<file path="src/rtl/rsa_modexp_seq.sv">
// Bit-serial modular exponentiation (square-and-multiply, Blakley interleaved multiply).
// Define RSA_CONST_TIME_EN to run MUL on every exponent bit for exponent-independent latency.
module rsa_modexp_seq #(
  parameter int unsigned WIDTH     = 8,
  parameter int unsigned EXP_WIDTH = 8
) (
  input  logic                 clk,
  input  logic                 rst,
  input  logic                 start,
  input  logic [WIDTH-1:0]     base,
  input  logic [EXP_WIDTH-1:0] exponent,
  input  logic [WIDTH-1:0]     modulus,
  output logic                 ready,
  output logic [WIDTH-1:0]     result,
  output logic                 done,
  output logic                 error
);

  localparam int unsigned CW = (WIDTH > 1) ? $clog2(WIDTH) : 1;
  localparam int unsigned EW = (EXP_WIDTH > 1) ? $clog2(EXP_WIDTH) : 1;
`ifdef RSA_CONST_TIME_EN
  localparam bit CONST_TIME = 1'b1;
`else
  localparam bit CONST_TIME = 1'b0;
`endif

  typedef enum logic [2:0] {S_IDLE, S_REDUCE, S_SQR, S_MUL, S_FIN} state_t;

  state_t               state_q, state_d;
  logic [WIDTH-1:0]     base_q, n_q, r_q, bp_q, acc_q, result_q;
  logic [EXP_WIDTH-1:0] e_q;
  logic [CW-1:0]        cnt_q;
  logic [EW-1:0]        eidx_q;
  logic                 ready_q, done_q, error_q;

  logic             mod_bad, op_last, bit_last, e_bit;
  logic             a_bit, wr_r;
  logic [WIDTH-1:0] y_op, dbl_r, red, r_next;
  logic [WIDTH:0]   dbl, sum;

  assign mod_bad  = (modulus < WIDTH'(2));
  assign op_last  = (cnt_q == '0);
  assign bit_last = (eidx_q == '0);
  assign e_bit    = e_q[eidx_q];

  always_ff @(posedge clk) begin : state_reg
    if (!rst) state_q <= S_IDLE;
    else      state_q <= state_d;
  end

  always_comb begin : next_state
    state_d = state_q;
    case (state_q)
      S_IDLE:   if (start) state_d = mod_bad ? S_FIN : S_REDUCE;
      S_REDUCE: if (op_last) state_d = S_SQR;
      S_SQR: begin
        if (op_last) begin
          if (CONST_TIME || e_bit) state_d = S_MUL;
          else if (bit_last)       state_d = S_FIN;
          else                     state_d = S_SQR;
        end
      end
      S_MUL:    if (op_last) state_d = bit_last ? S_FIN : S_SQR;
      S_FIN:    state_d = S_IDLE;
      default:  state_d = S_IDLE;
    endcase
  end

  // Operand selection for the Blakley step: multiplier bit a_bit, addend y_op.
  always_comb begin : output_decode
    a_bit = 1'b0;
    y_op  = '0;
    wr_r  = 1'b0;
    case (state_q)
      S_REDUCE: begin
        a_bit = base_q[cnt_q];
        y_op  = WIDTH'(1);
      end
      S_SQR: begin
        a_bit = r_q[cnt_q];
        y_op  = r_q;
        wr_r  = 1'b1;
      end
      S_MUL: begin
        a_bit = r_q[cnt_q];
        y_op  = bp_q;
        wr_r  = e_bit;
      end
      default: ;
    endcase
  end

  // acc = 2*acc mod n, then (acc + y) mod n; each mod is a single conditional subtract.
  always_comb begin : blakley_step
    dbl    = {acc_q, 1'b0};
    dbl_r  = (dbl >= {1'b0, n_q}) ? WIDTH'(dbl - {1'b0, n_q}) : dbl[WIDTH-1:0];
    sum    = {1'b0, dbl_r} + (a_bit ? {1'b0, y_op} : '0);
    red    = (sum >= {1'b0, n_q}) ? WIDTH'(sum - {1'b0, n_q}) : sum[WIDTH-1:0];
    r_next = wr_r ? red : r_q;
  end

  always_ff @(posedge clk) begin : datapath
    if (!rst) begin
      base_q   <= '0;
      n_q      <= '0;
      e_q      <= '0;
      r_q      <= '0;
      bp_q     <= '0;
      acc_q    <= '0;
      cnt_q    <= '0;
      eidx_q   <= '0;
      result_q <= '0;
      ready_q  <= 1'b1;
      done_q   <= 1'b0;
      error_q  <= 1'b0;
    end else begin
      ready_q <= (state_d == S_IDLE);
      done_q  <= (state_d == S_FIN);
      case (state_q)
        S_IDLE: begin
          if (start) begin
            base_q  <= base;
            e_q     <= exponent;
            n_q     <= modulus;
            error_q <= mod_bad;
            acc_q   <= '0;
            r_q     <= WIDTH'(1);
            cnt_q   <= CW'(WIDTH - 1);
            eidx_q  <= EW'(EXP_WIDTH - 1);
            if (mod_bad) result_q <= '0;
          end
        end
        S_REDUCE, S_SQR, S_MUL: begin
          acc_q <= op_last ? '0 : red;
          cnt_q <= op_last ? CW'(WIDTH - 1) : cnt_q - CW'(1);
          if (op_last) begin
            if (state_q == S_REDUCE) bp_q <= red;
            else                     r_q  <= r_next;
            if (state_q != S_REDUCE && state_d == S_SQR) eidx_q <= eidx_q - EW'(1);
            if (state_d == S_FIN) result_q <= r_next;
          end
        end
        default: ;
      endcase
    end
  end

  assign ready  = ready_q;
  assign done   = done_q;
  assign result = result_q;
  assign error  = error_q;

endmodule

</file>
<file path="config.mk">
export PLATFORM = ihp-sg13g2
export DESIGN_NAME = rsa_modexp_seq
export DESIGN_NICKNAME = d
export VERILOG_FILES = /design/src/rtl/rsa_modexp_seq.sv
export SDC_FILE = /design/constraint.sdc
export NUM_CORES = 1
export LEC_CHECK = 0
export ABC_AREA = 1
export BUFFER_PORTS_ARGS = -buffer_cell sg13g2_buf_2
export CORE_UTILIZATION = 25
export CTS_CLUSTER_DIAMETER = 60
export DETAILED_ROUTE_END_ITERATION = 8
export GPL_ROUTABILITY_DRIVEN = 0
export HOLD_SLACK_MARGIN = 0.06
export PLACE_DENSITY = 0.47
export SYNTH_ARGS = -nofsm -noshare
export SYNTH_HDL_FRONTEND = slang
export SYNTH_SLANG_ARGS = --single-unit
</file>
<file path="constraint.sdc">
create_clock -name clk -period 3.1 [get_ports clk]
set_input_delay 0.155 -clock clk [delete_from_list [all_inputs] [get_ports clk]]
set_output_delay 0.155 -clock clk [all_outputs]
set_load 0.02 [all_outputs]
</file>
* Word-level counts from Yosys, hierarchy flattened
Index checks and enable logic that the tools add are counted.
Word-level totals: flip-flop bits (word level) 68, latch bits 0, bits in writable memories 0, memory bits (read-only) 0, input port bits 27, output and inout bits 11, word-level logic and storage cells 88, memories kept 0
Operators by class: add/subtract/negate cells 5, multipliers 0, div/mod/pow operators 0, magnitude comparators 5, equality and inequality tests 12, shifts and indexed selects 0, muxes and demuxes 39, bitwise operators 0, reduce and logical (&&, ||, !) cells 14
Operators with widths (number):
- 8-bit two-way mux | 13
- 8-bit one-hot mux with 2 select lines | 3
- 3-bit two-way mux | 11
- 8-bit one-hot mux with 3 select lines | 1
- 9-bit by 8-bit greater-or-equal comparator with 1-bit output | 2
- 8-bit subtractor | 2
- 3-bit logical NOT | 4
- 2-bit inequality test, second input constant | 6
- 3-bit one-hot mux with 2 select lines | 2
- 3-bit one-hot mux with 4 select lines | 1
- 8-bit by 8-bit adder with 9-bit output | 1
- 1-bit binary-select mux with 3-bit select | 3
- 3-bit by 2-bit equality test with 1-bit output, second input constant | 3
- 3-bit by 4-bit less-than comparator with 1-bit output, second input constant | 2
- 8-bit by 2-bit less-than comparator with 1-bit output, second input constant | 1
- 4-bit AND reduction | 2
- 3-bit by 1-bit subtractor with 3-bit output, second input constant | 2
- 5-bit AND reduction | 1
- 1-bit one-hot mux with 2 select lines | 2
- 2-bit AND reduction | 2
- 3-bit by 1-bit equality test with 1-bit output, second input constant | 1
- 3-bit equality test, second input constant | 1
- 1-bit two-way mux | 3
- 3-bit by 1-bit inequality test with 1-bit output, second input constant | 1
- 5 further kinds | 5

* Depth between registers and ports, before layout
Gate-level depths: netlist (run 1).
depth in word-level cells 11, mapped depth 36, gate-level depth less buffers 34

* Worst setup path after synthesis (run 1)
Ideal clock, no wire load.
path type register to register, start point register acc_q[2], end point register r_q[6], library setup time 0.123 ns, arrival time 2.339 ns, required time 2.977 ns, slack 0.638 ns, cell stages (with the launch flop) 33, path buffers 4, period minus slack after synthesis 2.462 ns, path through dfrbpq_1 buf_8 xnor2_1 nand2_2 nor2_2 a21oi_2 nand2_2 nand2_2 nand3_1 buf_8 buf_8 o21ai_1 nand2b_1 nand2_2 o21ai_1 nand2_2 nand2_2 nand2_2 nand2_2 nand2_2 nand2_2 xor2_1 inv_2 nand2_2 nand2_2 nand2_2 nand2_2 nand2_2 buf_8 nand2_2 nand3_1 nand2_2 a21oi_2
On the way: word-level cells in the longest chain between the ends 9, elaborated cells between the ends (all ways) 11, those cells by class add/sub: 3; order compare: 2; mux: 6
RTL lines:
- from (decl) | RTL line 30 | logic [WIDTH-1:0] base_q, n_q, r_q, bp_q, acc_q, result_q;
- from (signal assigned) | RTL line 134 | acc_q <= op_last ? '0 : red;
- 8-bit subtractor / 9-bit by 8-bit greater-or-equal comparator with 1-bit output (equally long branches) | RTL line 96 | dbl_r = (dbl >= {1'b0, n_q}) ? WIDTH'(dbl - {1'b0, n_q}) : dbl[WIDTH-1:0];
- 8-bit two-way mux * | RTL line 96
- 8-bit by 8-bit adder with 9-bit output * | RTL line 97 | sum = {1'b0, dbl_r} + (a_bit ? {1'b0, y_op} : '0);
- 8-bit subtractor / 9-bit by 8-bit greater-or-equal comparator with 1-bit output (equally long branches) | RTL line 98 | red = (sum >= {1'b0, n_q}) ? WIDTH'(sum - {1'b0, n_q}) : sum[WIDTH-1:0];
- 8-bit two-way mux * | RTL line 98
- 8-bit two-way mux * | RTL line 99 | r_next = wr_r ? red : r_q;
- 8-bit two-way mux * | RTL line 137 | if (state_q == S_REDUCE) bp_q <= red;
- 8-bit two-way mux * | RTL line 136 | if (op_last) begin
- 8-bit one-hot mux with 2 select lines * | RTL line 119 | case (state_q)
- to (signal assigned) | RTL line 138 | else r_q <= r_next;
- to (decl) | RTL line 30
Every way passes the cells marked *; elsewhere a longest branch is shown, timed or not. The select of a mux whose other input is x is not followed. A chain may end at the register's enable or synchronous reset.

* Worst setup path in the final report (run 1)
start point register n_q[6], end point register result_q[2], in the netlist result[2]
On the way: word-level cells in the longest chain between the ends 9, elaborated cells between the ends (all ways) 11, those cells by class add/sub: 3; order compare: 2; mux: 6
RTL lines:
- from (decl) | RTL line 30
- from (signal assigned) | RTL line 124 | n_q <= modulus;
- 9-bit by 8-bit greater-or-equal comparator with 1-bit output / 8-bit subtractor (equally long branches) | RTL line 96
- 8-bit two-way mux | RTL line 96
- 8-bit by 8-bit adder with 9-bit output | RTL line 97
- 8-bit subtractor / 9-bit by 8-bit greater-or-equal comparator with 1-bit output (equally long branches) | RTL line 98
- 8-bit two-way mux * | RTL line 98
- 8-bit two-way mux * | RTL line 99
- 8-bit two-way mux * | RTL line 140 | if (state_d == S_FIN) result_q <= r_next;
- 8-bit two-way mux * | RTL line 136
- 8-bit one-hot mux with 2 select lines * | RTL line 119
- to (signal assigned) | RTL line 140
- to (decl) | RTL line 30
Marks and branches as above.

==> impl_results.md, run 1 <==
* Failing checks: fanout limit
* Worst Hold Class: primary input to flip-flop
* H-tree depth at 4
* Area share of and/or/nand/nor cells after synthesis at 26.4%
* Core area at 0.0323 mm²
* Startpoint Class: flip-flop
* Initial Util at 25.7%
* Total number of vias at 4314
* Final hold vios at 0
* Worst slew pin tran at 0.395 ns
* Post-synthesis mux area share at 0%
* Num rows at 47
* Layout area overhead at 25.2%
* Slew headroom at 84.2%
* Sink Count at 67
* Synth warnings at 1
* Critical Path Fanout Max at 7
* Synth Register Bits at 67
* XOR/XNOR Fraction of Synth Area at 5.07%
* Share of layout cells above drive strength 1 at 19.6%
* First-pass iteration count of the detailed router at 4
* Area of the multi-input gates at 0.00438 mm²
* Register area share after synthesis at 39.5%
* Antenna diodes at 0
* Tcrit/Tclk final at 91.2%
* Nets at 812
* Initial antenna violation count at 0
* Max-fanout violation count at 1
* Worst-path clk slew at 0.03 ns
* Die W at 217 µm
* Run status: finished, violations left
* Max-cap violations at 0
* PD cells at 474 mW/mm²
* Aggregate global-route resource usage at 5.21%
* Clock Skew at 0.00621 ns
* DP HPWL at 14100 µm
* Crit path time final at 2.83 ns
* Compound-cell area share of the yosys netlist at 20.7%
* I/O Buffers at 37
* Tap Count at 0
* Worst vdd rail ir drop at 0.0104 V
* Crit path largest cell delay at 0.24 ns
* Sequential cell area at 0.00330 mm²
* GR Overflow Total at 0
* Die area at 0.0472 mm²
* Yosys cell types at 30
* Fmax at 0.354 GHz
* Final ANT Viol Nets at 0
* Vias per cell at 5.42
* WP data required at 3.28 ns
* Vias in the first global route at 4530
* Largest net degree at the start of global routing at 17
* Critical path's top delay family: simple AND/OR/NAND/NOR gates
* Most frequent cells in the layout: a21oi_1 (82), nand2_1 (77), o21ai_1 (75)
* Cell Area, Synth at 0.00830 mm²
* Syn Inst Count at 620
* Critical path class: flip-flop to flip-flop
* DR iter-0 viols at 179
* Dpl cells at 737
* DRC at 0
* Clock Latency Late Sink at 0.30 ns
* Clock Root Buffer: buf_8
* Most common cell after layout, fill and taps aside: a21oi_1
* Ports at 38
* Most used cell, CP: nand2_2
* Critical path arrival at 3.00 ns
* Main combinational cell family by area after synthesis: simple AND/OR/NAND/NOR gates
* Slew Limit Fails at 0
* WP buf/inv at 5
* Critical path's slowest cell: dfrbpq_1
* Die height at 217 µm
* CTS buffer count at 17
* Clk buf depth at 2
* Post-layout util at 32.2%
* Leakage power at 1.41 µW
* Crit. End Element: flip-flop
* Layout fillers at 2205
* Setup violations, final at 0
* Syn_area_per_cell at 13.4 µm²
* TritonCTS clock tree: done
* First-pass GRT wire length at 28300 µm
* Wire per inst at 22.1 µm
* Cell Count, Final, Fillers Out at 796
* Routed WL at 17600 µm
[power breakdown]
group	internal (µW)	switching [µW]
sequential	1430	108
clock	784	334
combinational	951	1320
[layer usage]
layer	GRT usage (%)	wire length [µm]
Metal2	13.4	10000
Metal3	8.05	7400
Metal4	0	137
Metal5	0	0
[logic make-up after synthesis]
group / after synthesis
other: 1
AOI/OAI and AO/OA: 180
xor gates and xnor gates: 29
buffers and inverters: 94
and+or+nand+nor: 249
DFF: 67
[worst paths after layout]
check,start,to,slack (ns),cells past startpoint
max,n_q[6],result[2],0.27,32
min,base[2],base_q[2],0.08,3
min reg2reg,e_q[3],e_q[3],0.29,2
max reg2reg,n_q[6],result[2],0.27,32
[repair_timing]
item                                    in CTS  in global routing
resized for setup                            0                 29
endpoints found under the hold margin       13                  0
endpoints found under the setup margin       0                 31
hold buffers                                13                  0
setup buffers                                0                 16
[cells in the mapped netlist (all sizes together)]
library cell    n  share of area (%)
a22oi           8                1.0
and2            1               0.11
xor2           10                1.7
tiehi           1              0.087
nor2b           7               0.77
nand3          48                5.2
buf            25                3.3
or4             1               0.17
dfrbpq         67                 40
nand2b         23                3.1
nor2           40                3.9
inv            69                4.9
a221oi          3               0.52
nand3b          1               0.15
o21ai          75                8.2
xnor2          19                3.3
nand2         120                 12
nand4           6               0.79
nor3            1               0.11
a21oi          94                 11
nor4            1               0.13
[worst reg2reg max path: cells and delay by family, from the launching register on]
| kind | cells | stage delay [ns] |
|---|---|---|
| simple gates | 21 | 1.41 |
| flops | 1 | 0.24 |
| xor+xnor | 2 | 0.27 |
| buf+inv | 5 | 0.49 |
| compound gates | 4 | 0.32 |
[cell type report]
cell class | instances | share of cell area (%)
clock buffers | 17 | 7.21
clock inverters | 13 | 0.681
inverters | 69 | 3.91
multi-input cells | 458 | 42.2
flip-flops and latches | 67 | 31.7
tie cells | 67 | 4.68
repair buffers | 105 | 9.60
[registers in the layout, indices dropped and copies added (netlist names)]
register / count
acc_q: 8
base_q: 8
bp_q: 8
e_q: 8
n_q: 8
r_q: 8
result: 8
cnt_q: 3
eidx_q: 3
state_q: 3
error: 1
ready: 1
[through the flow]
stage               instance area (µm²)  power (µW)  hold slack, ns  setup WS [ns]  setup TNS [ns]
floorplan                          8780        3210           0.254          0.638               0
global placement                   9130        3600           0.292         0.0797               0
detailed placement                 9130        3600           0.291         0.0211               0
CTS                               10200        4750          0.0619         0.0301               0
global route                      10400        5290          0.0633        -0.0253          -0.130
finish                            10400        4930          0.0759          0.274               0
Power figures use the tool's default switching activity.
==> run 2, diff against run 1 <==
- CELL_PAD_IN_SITES_DETAIL_PLACEMENT: default -> 1
- CELL_PAD_IN_SITES_GLOBAL_PLACEMENT: default -> 2
- CTS_CLUSTER_SIZE: default -> 4
- MAX_ROUTING_LAYER: default -> Metal4
- PLACE_DENSITY: 0.47 -> 0.64
==> impl_results.md, run 2 (same netlist as run 1, synthesis figures left out) <==
* Run status: finished, violations left
* Failing checks: fanout limit
* Wl on Metal2 at 11700 µm
* Metal3 wire len at 8160 µm
* DR WL Metal4 at 186 µm
* Most frequent cells in the layout: a21oi_1 (81), nand2_1 (79), o21ai_1 (75)
* Critical path origin: n_q[5]
* PD cells at 474 mW/mm²
* Crit. End Element: flip-flop
* Die height at 217 µm
* H-tree depth at 4
* Sequential cell area at 0.00330 mm²
* Setup violations, final at 0
* Tap Count at 0
* TritonCTS clock tree: done
* Ports at 38
* First-pass iteration count of the detailed router at 4
* Initial Util at 25.7%
* Critical path class: flip-flop to flip-flop
* Dpl cells at 736
* Critical Path Fanout Max at 8
* Cell Count, Final, Fillers Out at 806
* Most used cell, CP: nand2_2
* Die area at 0.0472 mm²
* Worst slew pin tran at 0.609 ns
* P_sw at 1840 µW
* Initial antenna violation count at 0
* Nets at 822
* Routed WL at 20000 µm
* Fmax at 0.356 GHz
* Clk buf depth at 2
* Die W at 217 µm
* DR iter-0 viols at 178
* Startpoint Class: flip-flop
* CTS buffer count at 17
* Leakage power at 1.35 µW
* Core area at 0.0323 mm²
* Num rows at 47
* Clock power share at 22.6%
* Largest net degree at the start of global routing at 17
* Final worst slack at 0.291 ns
* Tcrit/Tclk final at 90.6%
* Critical path's slowest cell: dfrbpq_1
* Critical path arrival at 2.98 ns
* DP HPWL at 16000 µm
* Worst slack at placement at 0.0779 ns
* Clock Root Buffer: buf_8
* Vias in the first global route at 4653
* Worst Hold Class: primary input to flip-flop
* Max-cap violations at 0
* Wire per inst at 24.8 µm
* Total number of vias at 4403
* Crit path time final at 2.81 ns
* First-pass GRT wire length at 30900 µm
* Layout fillers at 2393
* I/O Buffers at 37
* Area of the multi-input gates at 0.00438 mm²
* Worst vdd rail ir drop at 0.00787 V
* Clock Skew at 0.00862 ns
* Final ANT Viol Nets at 0
* Design internal power at 3140 µW
* Final hold vios at 0
* Sequential share of power at 31.0%
* Antenna diodes at 0
* Hold path startpoint: modulus[6]
* Logic pwr share at 46.4%
* Layout area overhead at 26.5%
* Top layer in use: Metal4
* Slew Limit Fails at 0
* Most common cell after layout, fill and taps aside: a21oi_1
* Design Power at 4980 µW
* Worst-path clk slew at 0.03 ns
* GR Overflow Total at 0
* Clock Latency Late Sink at 0.30 ns
* Switching Fraction at 36.9%
* Share of layout cells above drive strength 1 at 18.7%
* Vias per cell at 5.46
* Post-route setup TNS at 0 ns
* Reg2reg start: n_q[5]
* Sink Count at 67
* DRC at 0
* Max-fanout violation count at 1
* Slew headroom at 75.7%
* WP data required at 3.27 ns
* Aggregate global-route resource usage at 7.91%
* Crit path largest cell delay at 0.23 ns
-- run 2: cell type report --
class	count	area share [%]
flip-flops and latches	67	31.4
inverters	69	3.94
multi-input cells	458	41.7
clock buffers	17	7.13
repair buffers	115	10.6
tie cells	67	4.63
clock inverters	13	0.674
-- run 2: final timing paths --
check             slack (ns)  endpoint  depth (start not counted)
hold / removal          0.08    n_q[6]                          3
hold reg to reg         0.30    e_q[3]                          2
setup reg to reg        0.29  acc_q[5]                         29
setup / recovery        0.29  acc_q[5]                         29
-- run 2: routing by layer --
metal,vias to the layer above,global-route usage [%]
Metal1,2409,-
Metal2,1964,14.9
Metal3,30,8.66
Metal4,0,0
Metal5,-,-
-- run 2: power by group through the flow --
stage / logic, µW / registers [µW] / clock network, µW
5_1_grt: 2580 / 1560 / 1190
3_3_place_gp: 2110 / 1550 / 0
6_report: 2310 / 1540 / 1130
4_1_cts: 2170 / 1540 / 1150
2_1_floorplan: 1700 / 1510 / 0
3_5_place_dp: 2140 / 1550 / 0
-- run 2: repair_timing --
action | 4_1_cts | 5_1_grt
setup buffers | 0 | 20
hold buffers | 20 | 0
setup endpoints to repair | 0 | 30
hold endpoints to repair | 18 | 0
resized for setup | 0 | 26
-- run 2: through the flow --
stage | hold WS [ns] | util [%] | area (µm²)
2_1_floorplan | 0.254 | - | 8780
3_3_place_gp | 0.290 | 28.2 | 9130
3_5_place_dp | 0.289 | 28.2 | 9130
4_1_cts | 0.0678 | 31.8 | 10300
5_1_grt | 0.0848 | 32.5 | 10500
6_report | 0.0815 | 32.5 | 10500
-- run 2: critical path: cells and delay by family, from the launching register on --
kind / cells / cell delay (ns)
flops: 1 / 0.23
compound gates: 5 / 0.51
xor+xnor: 1 / 0.15
simple gates: 20 / 1.45
buf+inv: 3 / 0.33
